<file path="config.mk">
export PLATFORM = asap7
export DESIGN_NAME = output_port_fifo
export DESIGN_NICKNAME = d
export VERILOG_FILES = /design/src/rtl/output_port_fifo.sv
export SDC_FILE = /design/constraint.sdc
export NUM_CORES = 1
export LEC_CHECK = 0
export BUFFER_PORTS_ARGS = -buffer_cell BUFx2_ASAP7_75t_R
export CORE_MARGIN = 1
export CORE_UTILIZATION = 44
export CORNER = BC
export CTS_CLUSTER_SIZE = 16
export DETAILED_ROUTE_END_ITERATION = 10
export PLACE_DENSITY = 0.71
export SYNTH_ARGS = -nofsm -noshare
export SYNTH_HDL_FRONTEND = slang
export SYNTH_SLANG_ARGS = --single-unit
</file>
<file path="constraint.sdc">
# times in ps, capacitances in fF
create_clock -name clk -period 310 [get_ports clk]
set_input_delay 15.5 -clock clk [delete_from_list [all_inputs] [get_ports clk]]
set_output_delay 15.5 -clock clk [all_outputs]
set_load 2 [all_outputs]
</file>
<file path="src/rtl/output_port_fifo.sv">
// Output-port flit buffer: a circular FIFO between the crossbar and the outgoing
// link. Flits drain downstream under valid/ready. ready_out feeds the router's
// flow control, and pkt_sent tells the arbiter that a packet has left the port.
module output_port_fifo #(
    parameter int unsigned DATA_WIDTH   = 32,
    parameter int unsigned DEPTH        = 4,
    parameter int unsigned READY_MARGIN = 1
) (
    input  logic                    clk,
    input  logic                    rst_n,
    input  logic [DATA_WIDTH-1:0]   data_in,
    input  logic                    tail_in,
    input  logic                    wr_en,
    output logic                    ready_out,
    output logic [DATA_WIDTH-1:0]   data_out,
    output logic                    tail_out,
    output logic                    valid_out,
    input  logic                    ready_dn,
    output logic                    pkt_sent,
    output logic [$clog2(DEPTH):0]  count,
    output logic                    overflow
);

    localparam int unsigned AW        = $clog2(DEPTH);
    localparam int unsigned CW        = AW + 1;
    localparam int unsigned RDY_LIMIT = DEPTH - READY_MARGIN;

    typedef struct packed {
        logic                  tail;
        logic [DATA_WIDTH-1:0] data;
    } entry_t;

    entry_t          mem [DEPTH];
    entry_t          head;
    logic [AW-1:0]   wr_ptr;
    logic [AW-1:0]   rd_ptr;
    logic [CW-1:0]   count_next;
    logic            full;
    logic            wr_accept;
    logic            wr_drop;
    logic            handshake;

    // Occupancy decode and per-cycle transfer decisions.
    always_comb begin
        full       = (count == CW'(DEPTH));
        wr_accept  = wr_en & ~full;
        wr_drop    = wr_en & full;
        handshake  = valid_out & ready_dn;
        count_next = count + CW'(wr_accept) - CW'(handshake);
    end

    // First-word fall-through view of the head entry.
    always_comb begin
        head      = mem[rd_ptr];
        valid_out = (count != '0);
        data_out  = head.data;
        tail_out  = head.tail;
    end

    // Entry storage; contents are don't-care until written, so no reset.
    always_ff @(posedge clk) begin
        if (wr_accept) begin
            mem[wr_ptr] <= '{tail: tail_in, data: data_in};
        end
    end

    // Pointers and occupancy counter.
    always_ff @(posedge clk or negedge rst_n) begin
        if (!rst_n) begin
            wr_ptr <= '0;
            rd_ptr <= '0;
            count  <= '0;
        end else begin
            if (wr_accept) begin
                wr_ptr <= wr_ptr + AW'(1);
            end
            if (handshake) begin
                rd_ptr <= rd_ptr + AW'(1);
            end
            count <= count_next;
        end
    end

    // Flow-control ready keeps READY_MARGIN slots free for a late crossbar write.
    always_ff @(posedge clk or negedge rst_n) begin
        if (!rst_n) begin
            ready_out <= 1'b0;
        end else begin
            ready_out <= (count_next < CW'(RDY_LIMIT));
        end
    end

    // Packet-completion pulse, one cycle after the tail flit is accepted downstream.
    always_ff @(posedge clk or negedge rst_n) begin
        if (!rst_n) begin
            pkt_sent <= 1'b0;
        end else begin
            pkt_sent <= handshake & tail_out;
        end
    end

    // Sticky record of any write attempted while full.
    always_ff @(posedge clk or negedge rst_n) begin
        if (!rst_n) begin
            overflow <= 1'b0;
        end else if (wr_drop) begin
            overflow <= 1'b1;
        end
    end

endmodule

</file>
==> impl_metrics.env <==
export IMPL_status="finished, final reports clean"
export IMPL_port_buffers=76
export IMPL_area_growth_pct=20.3
export IMPL_core_area_sq_um=216
export IMPL_io_pins=77
export IMPL_grt_overflow=0
export IMPL_final_layout_size_suffix_gt1_share_pct=36.9
export IMPL_regToRegSetupSlack_ps=62
export IMPL_vias=6768
export IMPL_combPwrFrac_pct=48.8
export IMPL_grt_max_degree=78
export IMPL_critPathCapture="data_out[14]"
export IMPL_grt_pass1_vias=6728
export IMPL_end_kind="primary output"
export IMPL_start_util_pct=44.9
export IMPL_hold_viol_final=0
export IMPL_crit_path_max_fanout=77
export IMPL_finalHoldWorstSlack_ps=2.87
export IMPL_synthArstFlopShare_pct=7.04
export IMPL_fin_crit_ps=283
export IMPL_fin_ws_ps=27.1
export IMPL_dp_slack_ps=65.0
export IMPL_fp_dieW_um=16.8
export IMPL_synthCells=778
export IMPL_hold_buffers=142
export IMPL_crit_chain="BUFx6f, OA211x2, AO21x1, BUFx2"
export IMPL_cpLargestDelayFamily="compound AO/OA/AOI/OAI gates"
export IMPL_vdd_ir_drop_worst_v=0.00956
export IMPL_clk_pin_slew_ps=12
export IMPL_syn_area_per_cell_sq_um=0.125
export IMPL_seq_area_frac_synth_pct=43.6
export IMPL_drt_wl_total_mm=1.74
export IMPL_worst_path_largest_cell_delay_ps=52
export IMPL_critPathKind="register to primary output"
export IMPL_timing_rr_end="ready_out"
export IMPL_drt_antenna_violating_nets=0
export IMPL_placed_area_sq_um=101
export IMPL_route_m3_wl_um=850
export IMPL_synth_top_cell_area_share_pct=39.7
export IMPL_drt_m2_wl_um=710
export IMPL_hold_path_class="input port to register"
export IMPL_power_density_mw_per_mm2=38300
export IMPL_synth_cell_type_count=26
export IMPL_grtUsageTotal_pct=7.83
export IMPL_worstPathArrival_ps=267
export IMPL_antenna_cells=0
export IMPL_finalSetupViolCount=0
export IMPL_use_m4_pct=2.40
export IMPL_synth_area_top_cells="DFFHQNx1 (40%), AO21x1 (13%), NOR2x1 (12%)"
export IMPL_cp_depth=4
export IMPL_cts_root_buf="BUFx4"
export IMPL_fmax_mhz=3530
export IMPL_cts_buffers=17
export IMPL_finalSetupTns_ps=0
export IMPL_dpl_hpwl_mm=1.03
export IMPL_synthFlopType="DFFHQNx1"
export IMPL_power_total_w=0.00446
export IMPL_yosysTopAreaCell="DFFHQNx1"
export IMPL_p_sw_share_pct=34.5
export IMPL_synth_seq_cells=142
export IMPL_p_sw_w=0.00154
export IMPL_critPathLaunchType="register"
export IMPL_row_count=54
export IMPL_grt_pass1_wl_mm=2.94
export IMPL_syn_area_sq_um=96.9
export IMPL_rsz0062_at_grt="false"
export IMPL_cts_buffer_depth=2
export IMPL_power_frac_clock_pct=15.1
export IMPL_gp_congestion=0.513
export IMPL_drv_slew=0
export IMPL_critPathBufInv=2
export IMPL_drv_cap=0
export IMPL_global_route_usage_m2_pct=17.2
export IMPL_drt_iter0_drc=113
export IMPL_use_m3_pct=16.1
export IMPL_top_usage_layer="M2"
export IMPL_slew_limit_headroom_pct=45.3
export IMPL_cts_resized=0
export IMPL_startpoint="rd_ptr[1]"
export IMPL_required_ps=295
export IMPL_fin_skew_ps=4.02
export IMPL_clock_sinks=142
export IMPL_power_share_sequential_pct=36.1
export IMPL_design_area_sq_um=117
export IMPL_chipHeight_um=16.8
export IMPL_clkLatencyLatePin_ps=62
export IMPL_r2r_start="count[1]"
export IMPL_cts_tree="done"
export IMPL_post_cts_repair_setup_buffers=0
export IMPL_drt_pass1_iter_count=3
export IMPL_slowest_stage="OA211x2"
export IMPL_internal_power_w=0.00292
export IMPL_worst_pin_slew_ps=175
export IMPL_drc=0
export IMPL_wl_m4_um=129
export IMPL_finalNetCount=1018
export IMPL_htreeDepth=4
export IMPL_yosysWarnings=1
export IMPL_avgViaCountPerCell=6.15
export IMPL_avgRoutedWirePerCell_um=1.58
export IMPL_p_leak_nw=67.1
export IMPL_period_share_pct=91.3
export IMPL_reg2reg_depth=9
export IMPL_die_area_sq_um=283
[worst min-delay path by stage]
stage,startpoint,to,cells after the start,slack (ps)
CTS,wr_en,overflow,5,0.9
global placement,rst_n,count[0],1,20
detailed placement,rst_n,count[0],1,20
floorplan,rst_n,count[0],0,-1
finish,wr_en,overflow,5,3
global route,wr_en,overflow,5,2
[cells in the mapped netlist (2+ instances only)]
cell / n
BUFx6f: 19
BUFx12f: 2
AND3x1: 37
NAND2x2: 2
OR2x2: 3
BUFx3: 11
DFFHQNx1: 132
OA21x2: 5
INVx1: 111
OR3x1: 3
NAND2x1: 37
AOI21x1: 2
NOR2x1: 133
OA211x2: 37
BUFx2: 25
AO21x2: 48
DFFASRHQNx1: 10
AO21x1: 148
XNOR2x2: 6
[stage by stage]
stage                     std cells  util, %
after floorplan                 787        -
after global placement          927     46.9
after detailed placement        927     46.9
after CTS                      1100     54.0
after global routing           1100     54.0
final                          1100     54.0
[per-layer routing]
metal / part of all wire (%) / vias up
M1: - / 2887
M2: 41 / 3561
M3: 49 / 260
M4: 7.4 / 58
M5: 2.8 / 2
M6: 0 / 0
M7: 0 / -
[power by group through the flow]
| stage | clock [W] | combinational (W) | sequential [W] |
|---|---|---|---|
| 6_report | 0.000675 | 0.00218 | 0.00161 |
| 5_1_grt | 0.000702 | 0.00229 | 0.00163 |
| 4_1_cts | 0.000682 | 0.00218 | 0.00161 |
| 3_5_place_dp | 0 | 0.00203 | 0.00163 |
| 3_3_place_gp | 0 | 0.00202 | 0.00163 |
| 2_1_floorplan | 0 | 0.00181 | 0.00161 |
[state kept, by name, indices dropped and copies added, names as in the netlist]
signal / cells
count: 3
pkt_sent: 1
ready_out: 1
overflow: 1
rd_ptr: 2
wr_ptr: 2
mem: 132
[layout make-up]
type	count	area (sq um)
clock inverter	9	0.714
sequential	142	42.3
tap	108	3.15
tie	10	0.437
clock buffer	22	4.21
fill	1120	99.2
timing repair buffer	231	17.3
inverter	111	4.86
multi-input combinational	467	43.6
[worst register-to-register path, delay by kind of cell (launching register included)]
| family | cells | stage delay, ps |
|---|---|---|
| and+or+nand+nor | 5 | 82 |
| DFF | 1 | 66 |
| AOI/OAI and AO/OA | 2 | 34 |
| xor gates and xnor gates | 1 | 32 |
| adders and majority gates | 1 | 22 |
[cell families after synthesis]
| family | Yosys count | synth area share [%] |
|---|---|---|
| AND/OR/NAND/NOR | 218 | 19.9 |
| XOR/XNOR | 7 | 1.16 |
| buffers and inverters | 168 | 11.3 |
| AO/OA/AOI/OAI | 241 | 23.8 |
| flip-flops | 142 | 43.6 |
| adder cells (fa/ha/maj) | 1 | 0.211 |
| other | 1 | 0.0452 |
[cells in the final DEF, fill, tap and decap left out, drive strengths merged]
cell type	count
OAI21	1
DFFHQN	132
OA21	5
TIEHI	10
OR2	3
FA	1
AO21	196
XNOR2	6
XOR2	1
INV	120
AND2	2
NAND2	39
AND4	1
AND3	37
AOI21	2
BUF	253
DFFASRHQN	10
NOR2	133
OR3	3
OA211	37
(Power assumes the default switching activity.)
